$ cat src/rtl/psum_acc_wb.sv
// ---------------------------------------------------------------------------
// psum_acc_wb - output partial-sum accumulator and write-back stage
//
// Takes one (address, partial sum) beat per cycle and read-modify-writes the
// output SRAM, accumulating across input channels. It forwards in-flight
// results around the SRAM read-after-write window, saturates to ACC_W, counts
// final writes to flag the end of a layer, and can bulk-zero the buffer.
//
// Ports:
//   clk, rst                 clock, synchronous active-high reset
//   in_valid/in_ready        beat handshake
//   in_addr, in_psum         output word address, signed partial sum
//   in_first, in_last        first channel (old value = 0), last channel
//   out_total                number of final writes that make up one layer
//   clr_start, clr_len       request zeroing of words 0..clr_len-1
//   mem_rd_en/addr/data      SRAM read port (data returned next cycle)
//   mem_wr_en/addr/data      SRAM write port (registered)
//   layer_done               one-cycle pulse with the layer's last write
//   busy                     clearing, or pipeline not empty
//
// Build option: define PSUM_RELU_EN to store max(sum,0) on final writes.
//
// state | meaning
// RUN   | accepting beats
// DRAIN | clear requested, waiting for S1 and write register to empty
// CLEAR | issuing one zero write per cycle
// ---------------------------------------------------------------------------
module psum_acc_wb #(
    parameter int DATA_W = 16,
    parameter int ACC_W  = 32,
    parameter int ADDR_W = 16
) (
    input  logic              clk,
    input  logic              rst,
    input  logic              in_valid,
    output logic              in_ready,
    input  logic [ADDR_W-1:0] in_addr,
    input  logic [DATA_W-1:0] in_psum,
    input  logic              in_first,
    input  logic              in_last,
    input  logic [ADDR_W-1:0] out_total,
    input  logic              clr_start,
    input  logic [ADDR_W-1:0] clr_len,
    output logic              mem_rd_en,
    output logic [ADDR_W-1:0] mem_rd_addr,
    input  logic [ACC_W-1:0]  mem_rd_data,
    output logic              mem_wr_en,
    output logic [ADDR_W-1:0] mem_wr_addr,
    output logic [ACC_W-1:0]  mem_wr_data,
    output logic              layer_done,
    output logic              busy
);

    typedef enum logic [1:0] {RUN = 2'd0, DRAIN = 2'd1, CLEAR = 2'd2} state_t;

    localparam logic [ACC_W-1:0] ACC_MAX = {1'b0, {(ACC_W-1){1'b1}}};
    localparam logic [ACC_W-1:0] ACC_MIN = {1'b1, {(ACC_W-1){1'b0}}};

    state_t state, state_nxt;

    logic              accept, clr_go, clr_exit, zero_wr, drained, clr_more;

    logic              s1_valid, s1_first, s1_last;
    logic [ADDR_W-1:0] s1_addr;
    logic [DATA_W-1:0] s1_psum;

    // Copy of the write issued last cycle: SRAM reads that collided with it
    // returned the old word.
    logic              dly_valid;
    logic [ADDR_W-1:0] dly_addr;
    logic [ACC_W-1:0]  dly_data;

    logic [ADDR_W-1:0] done_cnt, cnt_inc;
    logic [ADDR_W-1:0] clr_len_q, clr_idx;

    logic [ACC_W-1:0]  operand, sum_sat, store_val;
    logic [ACC_W:0]    sum_wide;

    assign drained  = !s1_valid && !mem_wr_en;
    assign clr_more = (clr_idx != clr_len_q);
    assign cnt_inc  = done_cnt + ADDR_W'(1);

    // ---------------- FSM: state register ----------------
    always_ff @(posedge clk) begin
        if (rst) state <= RUN;
        else     state <= state_nxt;
    end

    // ---------------- FSM: next state ----------------
    always_comb begin
        state_nxt = state;
        case (state)
            RUN:     if (clr_start && clr_len != '0) state_nxt = DRAIN;
            DRAIN:   if (drained) state_nxt = CLEAR;
            CLEAR:   if (!clr_more) state_nxt = RUN;
            default: state_nxt = RUN;
        endcase
    end

    // ---------------- FSM: outputs ----------------
    always_comb begin
        in_ready    = !rst && (state == RUN) && !clr_start;
        accept      = in_ready && in_valid;
        mem_rd_en   = accept && !in_first;
        mem_rd_addr = accept ? in_addr : '0;
        busy        = !rst && ((state != RUN) || s1_valid || mem_wr_en);
        clr_go      = !rst && (state == RUN) && clr_start && (clr_len != '0);
        // The first zero write is registered in the last DRAIN cycle so it
        // lands in the first CLEAR cycle.
        zero_wr     = ((state == DRAIN) && drained) || ((state == CLEAR) && clr_more);
        clr_exit    = (state == CLEAR) && !clr_more;
    end

    // ---------------- S1 operand select and saturating add ----------------
    always_comb begin
        if (s1_first)
            operand = '0;
        else if (mem_wr_en && mem_wr_addr == s1_addr)
            operand = mem_wr_data;
        else if (dly_valid && dly_addr == s1_addr)
            operand = dly_data;
        else
            operand = mem_rd_data;

        sum_wide = {operand[ACC_W-1], operand}
                 + {{(ACC_W+1-DATA_W){s1_psum[DATA_W-1]}}, s1_psum};

        // Overflow when the two top bits disagree; the top bit is the true sign.
        if (sum_wide[ACC_W] != sum_wide[ACC_W-1])
            sum_sat = sum_wide[ACC_W] ? ACC_MIN : ACC_MAX;
        else
            sum_sat = sum_wide[ACC_W-1:0];

`ifdef PSUM_RELU_EN
        store_val = (s1_last && sum_sat[ACC_W-1]) ? '0 : sum_sat;
`else
        store_val = sum_sat;
`endif
    end

    // ---------------- pipeline, write register, counters ----------------
    always_ff @(posedge clk) begin
        if (rst) begin
            s1_valid    <= 1'b0;
            s1_first    <= 1'b0;
            s1_last     <= 1'b0;
            s1_addr     <= '0;
            s1_psum     <= '0;
            mem_wr_en   <= 1'b0;
            mem_wr_addr <= '0;
            mem_wr_data <= '0;
            layer_done  <= 1'b0;
            dly_valid   <= 1'b0;
            dly_addr    <= '0;
            dly_data    <= '0;
            done_cnt    <= '0;
            clr_len_q   <= '0;
            clr_idx     <= '0;
        end else begin
            s1_valid <= accept;
            if (accept) begin
                s1_first <= in_first;
                s1_last  <= in_last;
                s1_addr  <= in_addr;
                s1_psum  <= in_psum;
            end

            dly_valid <= mem_wr_en && !clr_exit;
            dly_addr  <= mem_wr_addr;
            dly_data  <= mem_wr_data;

            mem_wr_en  <= 1'b0;
            layer_done <= 1'b0;
            if (s1_valid) begin
                mem_wr_en   <= 1'b1;
                mem_wr_addr <= s1_addr;
                mem_wr_data <= store_val;
                if (s1_last) begin
                    if (out_total != '0 && cnt_inc == out_total) begin
                        layer_done <= 1'b1;
                        done_cnt   <= '0;
                    end else begin
                        done_cnt <= cnt_inc;
                    end
                end
            end else if (zero_wr) begin
                mem_wr_en   <= 1'b1;
                mem_wr_addr <= clr_idx;
                mem_wr_data <= '0;
            end

            if (clr_go) begin
                clr_len_q <= clr_len;
                clr_idx   <= '0;
            end else if (zero_wr) begin
                clr_idx <= clr_idx + ADDR_W'(1);
            end
        end
    end

endmodule

$ cat config.mk
export PLATFORM = ihp-sg13g2
export DESIGN_NAME = psum_acc_wb
export DESIGN_NICKNAME = d
export VERILOG_FILES = /design/src/rtl/psum_acc_wb.sv
export SDC_FILE = /design/constraint.sdc
export NUM_CORES = 1
export LEC_CHECK = 0
export ABC_CLOCK_PERIOD_IN_PS = 4100
export BUFFER_PORTS_ARGS = -buffer_cell sg13g2_buf_4
export CAP_MARGIN = 0
export CORE_UTILIZATION = 50
export DETAILED_ROUTE_END_ITERATION = 10
export PLACE_DENSITY = 0.75
export SYNTH_ARGS = -nofsm -noshare
export SYNTH_HDL_FRONTEND = slang
export SYNTH_SLANG_ARGS = --single-unit
$ cat constraint.sdc
create_clock -name clk -period 4.1 [get_ports clk]
set_input_delay 0 -clock clk [delete_from_list [all_inputs] [get_ports clk]]
set_output_delay 0 -clock clk [all_outputs]
set_load 0.03 [all_outputs]
==> flow_metrics.env, run 1 <==
export IMPL_final_core_util=0.6484
export IMPL_p_clk_frac=0.353
export IMPL_p_per_area_nw_per_um2=185.5
export IMPL_end_kind="flip-flop"
export IMPL_vias=10503
export IMPL_initialDrtViolationCount=750
export IMPL_route_metal4_wl_um=1832
export IMPL_dr_wl_metal3_um=19300
export IMPL_power_frac_comb=0.129
export IMPL_synth_top_flop_cell="dfrbpq_1"
export IMPL_clk_pin_slew_ps=30
export IMPL_path_cells="xor2_1 -> nor4_1 -> and4_1 -> buf_1 -> buf_1 -> nand3_1 -> nand3_1 -> nand3_1 -> a221oi_1 -> a221oi_1 -> a221oi_1 -> a21o_2 -> buf_1 -> nand3_1 -> nor2_2 -> buf_1 -> a21oi_1 -> o21ai_1"
export IMPL_tightest_slew_ps=769.8
export IMPL_yosys_warnings=1
export IMPL_wl_per_cell_um=26.04
export IMPL_clkLatencyLatePin_ps=380
export IMPL_slew_viol_final=0
export IMPL_critPathLaunchType="flip-flop"
export IMPL_worst_r2r_startpoint="s1_addr[9]$_SDFFE_PP0P_"
export IMPL_grt_util_all_layers=0.1071
export IMPL_final_nets=1898
export IMPL_arrival_ps=4060
export IMPL_synth_top_area_cell="dfrbpq_1"
export IMPL_timing_final_ws_setup_ps=272.6
export IMPL_tns_ps=0
export IMPL_numCtsBuffers=49
export IMPL_drc=0
export IMPL_hold_viol_final=0
export IMPL_swShare=0.1969
export IMPL_maxUsedRoutingLayer="Metal5"
export IMPL_cts_max_level=5
export IMPL_setup_viol=0
export IMPL_ys_seq_elements=184
export IMPL_area_growth_pct=26.61
export IMPL_die_area_um2=57520
export IMPL_synth_area_leaders="dfrbpq_1, xnor2_1, mux2_1, o21ai_1, nor2_1"
export IMPL_antenna_found_initial=0
export IMPL_synth_top_cell_area_share=0.4297
export IMPL_clock_skew_ps=12.72
export IMPL_maxCapViolCount=0
export IMPL_coreArea_um2=40970
export IMPL_place_ws_ps=416.2
export IMPL_wl_metal2_um=25770
export IMPL_grt_pass1_wl_um=72150
export IMPL_status="complete, but fails checks"
export IMPL_post_route_period_util=0.9335
export IMPL_grt_max_degree=17
export IMPL_finalWeightedCongestion=0.5314
export IMPL_viasPerCell=5.829
export IMPL_fanout_violations=1
export IMPL_max_slew_margin_rel=0.6930
export IMPL_path_class="flip-flop to flip-flop"
export IMPL_clockBufferDepth=3
export IMPL_clock_sinks=184
export IMPL_final_antenna_net_count=0
export IMPL_cts_tree="done"
export IMPL_hp_start="in_valid"
export IMPL_dp_hpwl_um=36930
export IMPL_fmaxAchievable_mhz=261.3
export IMPL_ios=171
export IMPL_drive_above_1_share=0.1276
export IMPL_routed_wl_um=46920
export IMPL_fin_crit_ps=3827
export IMPL_tap_cells=0
export IMPL_die_w_um=239.8
export IMPL_syn_inst=1371
export IMPL_synth_cell_types=37
export IMPL_numPortBuffers=170
export IMPL_overflow=0
export IMPL_start_util=0.5121
export IMPL_synth_seq_area_share=0.4297
export IMPL_p_switching_w=0.0009701
export IMPL_critPathMaxFanout=8
export IMPL_startpoint="s1_addr[9]$_SDFFE_PP0P_"
export IMPL_syn_avg_cell_area_um2=15.30
export IMPL_fp_dieH_um=239.8
export IMPL_grt_pass1_vias=10345
export IMPL_cts_root_buffer="buf_8"
export IMPL_rows=53
export IMPL_rsz0062_at_grt="false"
export IMPL_pwr_share_seq=0.517
export IMPL_cts_setup_buffers=0
export IMPL_crit_required_ps=4330
export IMPL_min_path_type="input pin to flip-flop"
export IMPL_cellLeakagePower_nw=1072
export IMPL_violations="max-fanout violations"
export IMPL_slowest_delay_ps=330
export IMPL_mostFrequentLayoutCells="dfrbpq_1, tiehi, buf_4"
export IMPL_diodes=0
export IMPL_drt_pre_antenna_iters=5
export IMPL_slowest_stage="nor4_1"
export IMPL_p_int_w=0.003956
export IMPL_irDropWorstVdd_mv=4.657
export IMPL_syn_area_um2=20980
==> cell type report <==
cell class | count | area [um^2]
fill | 2077 | 14400
multi-input combinational | 1000 | 10330
sequential | 184 | 9014
timing repair buffer | 317 | 4006
clock buffer | 49 | 1504
tie | 184 | 1335
inverter | 60 | 326.6
clock inverter | 8 | 43.55
==> worst paths after layout <==
path                             endpoint  slack, ps  cells after the start
max reg2reg  mem_wr_data[30]$_SDFFE_PP0P_        270                     18
min              s1_addr[12]$_SDFFE_PP0P_         60                      4
max          mem_wr_data[30]$_SDFFE_PP0P_        270                     18
min reg2reg       s1_psum[1]$_SDFFE_PP0P_        300                      2
==> power by group through the flow <==
stage	combinational, W	clock [W]	sequential (W)
2_1_floorplan	0.000435	0	0.00258
6_report	0.000638	0.00174	0.00255
5_1_grt	0.000695	0.00184	0.00255
4_1_cts	0.000628	0.00176	0.00255
3_3_place_gp	0.000583	0	0.00257
3_5_place_dp	0.000593	0	0.00257
==> metrics by stage <==
step | hold slack, ps | power (W) | cells | cell area (um^2)
2_1_floorplan | 79.93 | 0.003011 | 1554 | 22310
3_3_place_gp | 163.8 | 0.003151 | 1693 | 24170
3_5_place_dp | 164.2 | 0.003164 | 1693 | 24170
4_1_cts | 38.40 | 0.004933 | 1802 | 26560
5_1_grt | 29.57 | 0.005086 | 1802 | 26560
6_report | 58.81 | 0.004927 | 1802 | 26560
==> routing by layer <==
metal / track usage / vias to the layer above
Metal1: - / 5488
Metal2: 0.2847 / 4732
Metal3: 0.1566 / 275
Metal4: 0.001062 / 8
Metal5: 0 / -
==> timing repair <==
item | 4_1_cts | 5_1_grt
hold buffers | 52 | 0
resized for setup | 0 | 0
hold endpoints to repair | 62 | 0
==> sequential cells by signal, indices dropped and copies added (netlist names), 2 cells and up <==
signal and count:
mem_wr_addr 16, s1_psum 16, clr_idx 16, dly_data 32, state 2, s1_addr 16, mem_wr_data 32, done_cnt 16
dly_addr 16, clr_len_q 16
==> worst max-delay path, delay by kind of cell, from the launching register on <==
kind / cells / cell delay, ps
AND/OR/NAND/NOR: 7 / 1500
AO/OA/AOI/OAI: 6 / 1030
XOR/XNOR: 1 / 140
buffers and inverters: 4 / 810
flip-flops: 1 / 210
==> logic make-up (layout without fill, tap and decap cells) <==
kind of cell           count (synthesis)  in the layout  share of synthesized area
AO/OA/AOI/OAI                        273            273                     0.1304
AND/OR/NAND/NOR                      561            561                     0.2385
flip-flops                           184            184                     0.4297
multiplexers                          51             51                    0.04411
other                                  1            184                  0.0003460
XOR/XNOR                             115            115                    0.07957
buffers and inverters                186            434                    0.07749
==> cells in the mapped netlist, drive strengths merged (51+ instances only) <==
cell type,number
xnor2,69
nor2b,80
a21oi,92
o21ai,102
nor2,118
buf,126
dfrbpq,184
nand2,87
inv,60
nand3,62
mux2,51
Note: power is estimated with default switching activity, not from simulation.
==> run 2, diff against run 1 <==
MAX_ROUTING_LAYER = Metal4   (was unset)
==> flow_metrics.env, run 2 (synthesis gave the netlist of run 1 again) <==
export IMPL_status="complete, but fails checks"
export IMPL_violations="max-fanout violations"
export IMPL_coreArea_um2=40970
export IMPL_numPortBuffers=170
export IMPL_dp_hpwl_um=36930
export IMPL_tns_ps=0
export IMPL_maxCapViolCount=0
export IMPL_crit_required_ps=4330
export IMPL_ios=171
export IMPL_grt_util_all_layers=0.1483
export IMPL_swShare=0.1957
export IMPL_critPathMaxFanout=8
export IMPL_fp_dieH_um=239.8
export IMPL_fanout_violations=1
export IMPL_hold_viol_final=0
export IMPL_wl_per_cell_um=26.02
export IMPL_drt_pre_antenna_iters=5
export IMPL_cts_max_level=5
export IMPL_end_kind="flip-flop"
export IMPL_cts_setup_buffers=0
export IMPL_clk_pin_slew_ps=30
export IMPL_min_path_type="input pin to flip-flop"
export IMPL_final_antenna_net_count=0
export IMPL_rsz0062_at_grt="false"
export IMPL_tightest_slew_ps=754.3
export IMPL_die_area_um2=57520
export IMPL_max_slew_margin_rel=0.6992
export IMPL_grt_pass1_vias=10378
export IMPL_grt_pass1_wl_um=72340
export IMPL_drc=0
export IMPL_antenna_found_initial=0
export IMPL_vias=10541
export IMPL_cts_tree="done"
export IMPL_power_frac_comb=0.129
export IMPL_pwr_share_seq=0.518
export IMPL_p_per_area_nw_per_um2=185.2
export IMPL_critPathLaunchType="flip-flop"
export IMPL_clock_skew_ps=7.521
export IMPL_slew_viol_final=0
export IMPL_post_route_period_util=0.9276
export IMPL_rows=53
export IMPL_final_nets=1898
export IMPL_grt_max_degree=17
export IMPL_p_clk_frac=0.352
export IMPL_cts_resized_gates=0
export IMPL_start_util=0.5121
export IMPL_fin_crit_ps=3803
export IMPL_setup_viol=0
export IMPL_area_growth_pct=26.61
export IMPL_cts_root_buffer="buf_8"
export IMPL_tap_cells=0
export IMPL_clkLatencyLatePin_ps=370
export IMPL_p_int_w=0.003956
export IMPL_irDropWorstVdd_mv=4.675
export IMPL_clock_sinks=184
export IMPL_fmaxAchievable_mhz=262.9
export IMPL_finalWeightedCongestion=0.6612
export IMPL_path_class="flip-flop to flip-flop"
export IMPL_arrival_ps=4030
export IMPL_diodes=0
export IMPL_drive_above_1_share=0.1276
export IMPL_viasPerCell=5.850
export IMPL_routed_wl_um=46890
export IMPL_initialDrtViolationCount=710
export IMPL_overflow=0
export IMPL_die_w_um=239.8
export IMPL_clockBufferDepth=3
export IMPL_holdWs_ps=64.39
export IMPL_mostFrequentLayoutCells="dfrbpq_1, tiehi, buf_4"
export IMPL_p_switching_w=0.0009628
export IMPL_cellLeakagePower_nw=1072
export IMPL_top_regs="dly_data: 32 flops, mem_wr_data: 32 flops"
export IMPL_numCtsBuffers=49
-- run 2: per-layer routing --
layer | track usage | routed length [um]
Metal5 | - | 0
Metal4 | 0.001138 | 1955
Metal3 | 0.1568 | 19300
Metal2 | 0.2846 | 25630
-- run 2: final timing paths --
path,start,end,slack (ps),cells after the start
worst min register to register,s1_psum[1]$_SDFFE_PP0P_,s1_psum[1]$_SDFFE_PP0P_,300,2
worst min-delay path,in_valid,s1_addr[12]$_SDFFE_PP0P_,60,4
worst max register to register,s1_addr[9]$_SDFFE_PP0P_,mem_wr_data[30]$_SDFFE_PP0P_,300,18
worst max-delay path,s1_addr[9]$_SDFFE_PP0P_,mem_wr_data[30]$_SDFFE_PP0P_,300,18
-- run 2: timing repair --
item                       4_1_cts  5_1_grt
setup endpoints to repair        0        0
hold endpoints to repair        62        0
hold buffers                    52        0
-- run 2: worst max-delay path, cell delays in order (launching register included) --
cell	delay (ps)
dfrbpq_1	210
xor2_1	130
nor4_1	330
and4_1	310
buf_1	180
buf_1	270
nand3_1	130
nand3_1	100
nand3_1	170
a221oi_1	210
a221oi_1	120
a221oi_1	310
a21o_2	220
buf_1	150
nand3_1	250
nor2_2	200
buf_1	210
a21oi_1	70
o21ai_1	70
-- run 2: final cells by class --
| type | count | area (um^2) |
|---|---|---|
| Fill cell | 2077 | 14400 |
| Timing Repair Buffer | 317 | 4006 |
| Inverter | 60 | 326.6 |
| Multi-Input combinational cell | 1000 | 10330 |
| Sequential cell | 184 | 9014 |
| Clock buffer | 49 | 1504 |
| Tie cell | 184 | 1335 |
| Clock inverter | 8 | 43.55 |
-- run 2: power by group through the flow --
stage,clock [W],combinational (W),sequential [W]
after CTS,0.00176,0.000628,0.00255
final,0.00173,0.000637,0.00255
after detailed placement,0,0.000593,0.00257
after floorplan,0,0.000435,0.00258
after global placement,0,0.000583,0.00257
after global routing,0.00184,0.000695,0.00255
-- run 2: stage by stage --
step	area [um^2]	std cells	setup WS [ps]	utilization	total power [W]
after global placement	24170	1693	522.5	0.5899	0.003151
after CTS	26560	1802	348.8	0.6484	0.004933
after global routing	26560	1802	29.22	0.6484	0.005085
after floorplan	22310	1554	1495	-	0.003011
after detailed placement	24170	1693	416.2	0.5899	0.003164
final	26560	1802	296.7	0.6484	0.004920
==> run 3, diff against run 2 <==
ABC_CLOCK_PERIOD_IN_PS = 4200   (was 4100)
clock period = 4.2 ns   (was 4.1 ns; I/O delays follow)
==> flow_metrics.env, run 3 (synthesis gave the netlist of run 1 again) <==
export IMPL_max_slew_margin_rel=0.7542
export IMPL_post_route_period_util=0.9067
export IMPL_critPathLaunchType="flip-flop"
export IMPL_rows=53
export IMPL_r2r_end="mem_wr_data[10]$_SDFFE_PP0P_"
export IMPL_violations="max-fanout violations"
export IMPL_slew_viol_final=0
export IMPL_grt_pass1_vias=10508
export IMPL_antenna_found_initial=0
export IMPL_finalWeightedCongestion=0.6639
export IMPL_final_antenna_net_count=0
export IMPL_min_path_type="input pin to flip-flop"
export IMPL_crit_required_ps=4440
export IMPL_overflow=0
export IMPL_die_w_um=239.8
export IMPL_tap_cells=0
export IMPL_rsz0062_at_grt="false"
export IMPL_clock_skew_ps=15.64
export IMPL_cp_top_family="buffers and inverters"
export IMPL_slowest_stage="nand2_1"
export IMPL_fanout_violations=1
export IMPL_fin_crit_ps=3808
export IMPL_grt_max_degree=17
export IMPL_finalInstanceArea_um2=26600
export IMPL_vias=10505
export IMPL_p_per_area_nw_per_um2=181.2
export IMPL_maxCapViolCount=0
export IMPL_setup_viol=0
export IMPL_end_kind="flip-flop"
export IMPL_clkLatencyLatePin_ps=380
export IMPL_drt_pre_antenna_iters=5
export IMPL_mostFrequentLayoutCells="dfrbpq_1, tiehi, buf_4"
export IMPL_status="complete, but fails checks"
export IMPL_cts_max_level=5
export IMPL_r2r_slack_ps=390
export IMPL_placedCellCount=1698
export IMPL_initialDrtViolationCount=736
export IMPL_grt_util_all_layers=0.1487
export IMPL_final_nets=1903
export IMPL_wl_per_cell_um=25.88
export IMPL_arrival_ps=4050
export IMPL_diodes=0
export IMPL_dp_hpwl_um=36560
export IMPL_hold_viol_final=0
export IMPL_coreArea_um2=40970
export IMPL_cts_tree="done"
export IMPL_ios=171
export IMPL_drc=0
export IMPL_path_class="flip-flop to flip-flop"
export IMPL_clk_pin_slew_ps=30
export IMPL_holdPathEnd="s1_last$_SDFFE_PP0P_"
export IMPL_cp_common_cell="buf_1"
export IMPL_finalNonFillerCells=1807
export IMPL_grt_pass1_wl_um=72740
export IMPL_clock_sinks=184
export IMPL_slowest_delay_ps=360
export IMPL_cts_root_buffer="buf_8"
export IMPL_routed_wl_um=46770
export IMPL_worst_r2r_startpoint="s1_addr[8]$_SDFFE_PP0P_"
export IMPL_tns_ps=0
export IMPL_cellLeakagePower_nw=1074
export IMPL_critPathMaxFanout=8
export IMPL_fp_dieH_um=239.8
export IMPL_numPortBuffers=170
export IMPL_clockBufferDepth=3
export IMPL_p_total_w=0.004821
export IMPL_start_util=0.5121
export IMPL_rr_worst_depth=18
export IMPL_hold_depth=5
export IMPL_viasPerCell=5.814
export IMPL_top_regs="dly_data: 32 flops, mem_wr_data: 32 flops"
export IMPL_numCtsBuffers=49
export IMPL_critPathBufInv=6
export IMPL_area_growth_pct=26.79
export IMPL_fmaxAchievable_mhz=262.6
export IMPL_tightest_slew_ps=616.3
export IMPL_die_area_um2=57520
export IMPL_irDropWorstVdd_mv=2.661
export IMPL_path_cells="xor2_1 -> nor4_1 -> and4_1 -> buf_1 -> buf_1 -> buf_1 -> nand2_1 -> mux2_1 -> o21ai_1 -> and2_1 -> a21oi_1 -> a21o_1 -> a21o_2 -> buf_1 -> a22oi_1 -> buf_1 -> buf_1 -> o21ai_1"
export IMPL_drive_above_1_share=0.1278
export IMPL_placed_area_um2=24200
export IMPL_hp_start="in_valid"
run 3: cell count changes in the layout (fill, tap and decap cells not counted), sizes merged:
| cell | change |
|---|---|
| buf | +5 |
run 3: area by class of cell:
cell class / instances / area (um^2)
fillers: 2061 / 14360
multi-input cells: 1000 / 10330
flip-flops and latches: 184 / 9014
repair buffers: 322 / 4044
clock buffers: 49 / 1504
tie cells: 184 / 1335
inverters: 60 / 326.6
clock inverters: 8 / 43.55
run 3: per-stage QoR:
stage | utilization | worst slack [ps] | hold slack, ps
finish | 0.6493 | 391.9 | 30.01
global route | 0.6493 | 88.59 | 32.99
CTS | 0.6493 | 472.0 | 10.83
floorplan | - | 1595 | 79.93
detailed placement | 0.5908 | 501.8 | 177.6
global placement | 0.5908 | 600.7 | 173.7
run 3: how the worst max path moves through the flow:
stage                                            from                            to  cells after the start
final                         s1_addr[8]$_SDFFE_PP0P_  mem_wr_data[10]$_SDFFE_PP0P_                     18
after global placement        s1_addr[9]$_SDFFE_PP0P_  mem_wr_data[13]$_SDFFE_PP0P_                     18
after floorplan           mem_wr_addr[4]$_SDFFE_PP0P_  mem_wr_data[15]$_SDFFE_PP0P_                     19
after CTS                     s1_addr[8]$_SDFFE_PP0P_  mem_wr_data[10]$_SDFFE_PP0P_                     18
after global routing          s1_addr[9]$_SDFFE_PP0P_  mem_wr_data[19]$_SDFFE_PP0P_                     18
after detailed placement      s1_addr[8]$_SDFFE_PP0P_  mem_wr_data[10]$_SDFFE_PP0P_                     18
run 3: timing repair:
action / 4_1_cts / 5_1_grt
hold buffers: 52 / 0
hold endpoints to repair: 54 / 0
gates resized for setup: 0 / 0
setup buffers: 0 / 0
run 3: routing by layer:
| layer | up-vias | GRT usage | wire length, um |
|---|---|---|---|
| Metal5 | - | - | 0 |
| Metal4 | 0 | 0.004627 | 2005 |
| Metal3 | 319 | 0.1596 | 19510 |
| Metal2 | 4692 | 0.2787 | 25250 |
| Metal1 | 5494 | - | - |
run 3: report_power, final:
group,internal [W],switching [W],total (W)
clock,0.00114,0.000573,0.00171
sequential,0.00245,0.0000378,0.00249
combinational,0.000276,0.000345,0.000620
run 3: worst min-delay path, delay by kind of cell:
family / cells / cell delay [ps]
compound gates: 1 / 50
buf+inv: 2 / 160
simple gates: 2 / 150
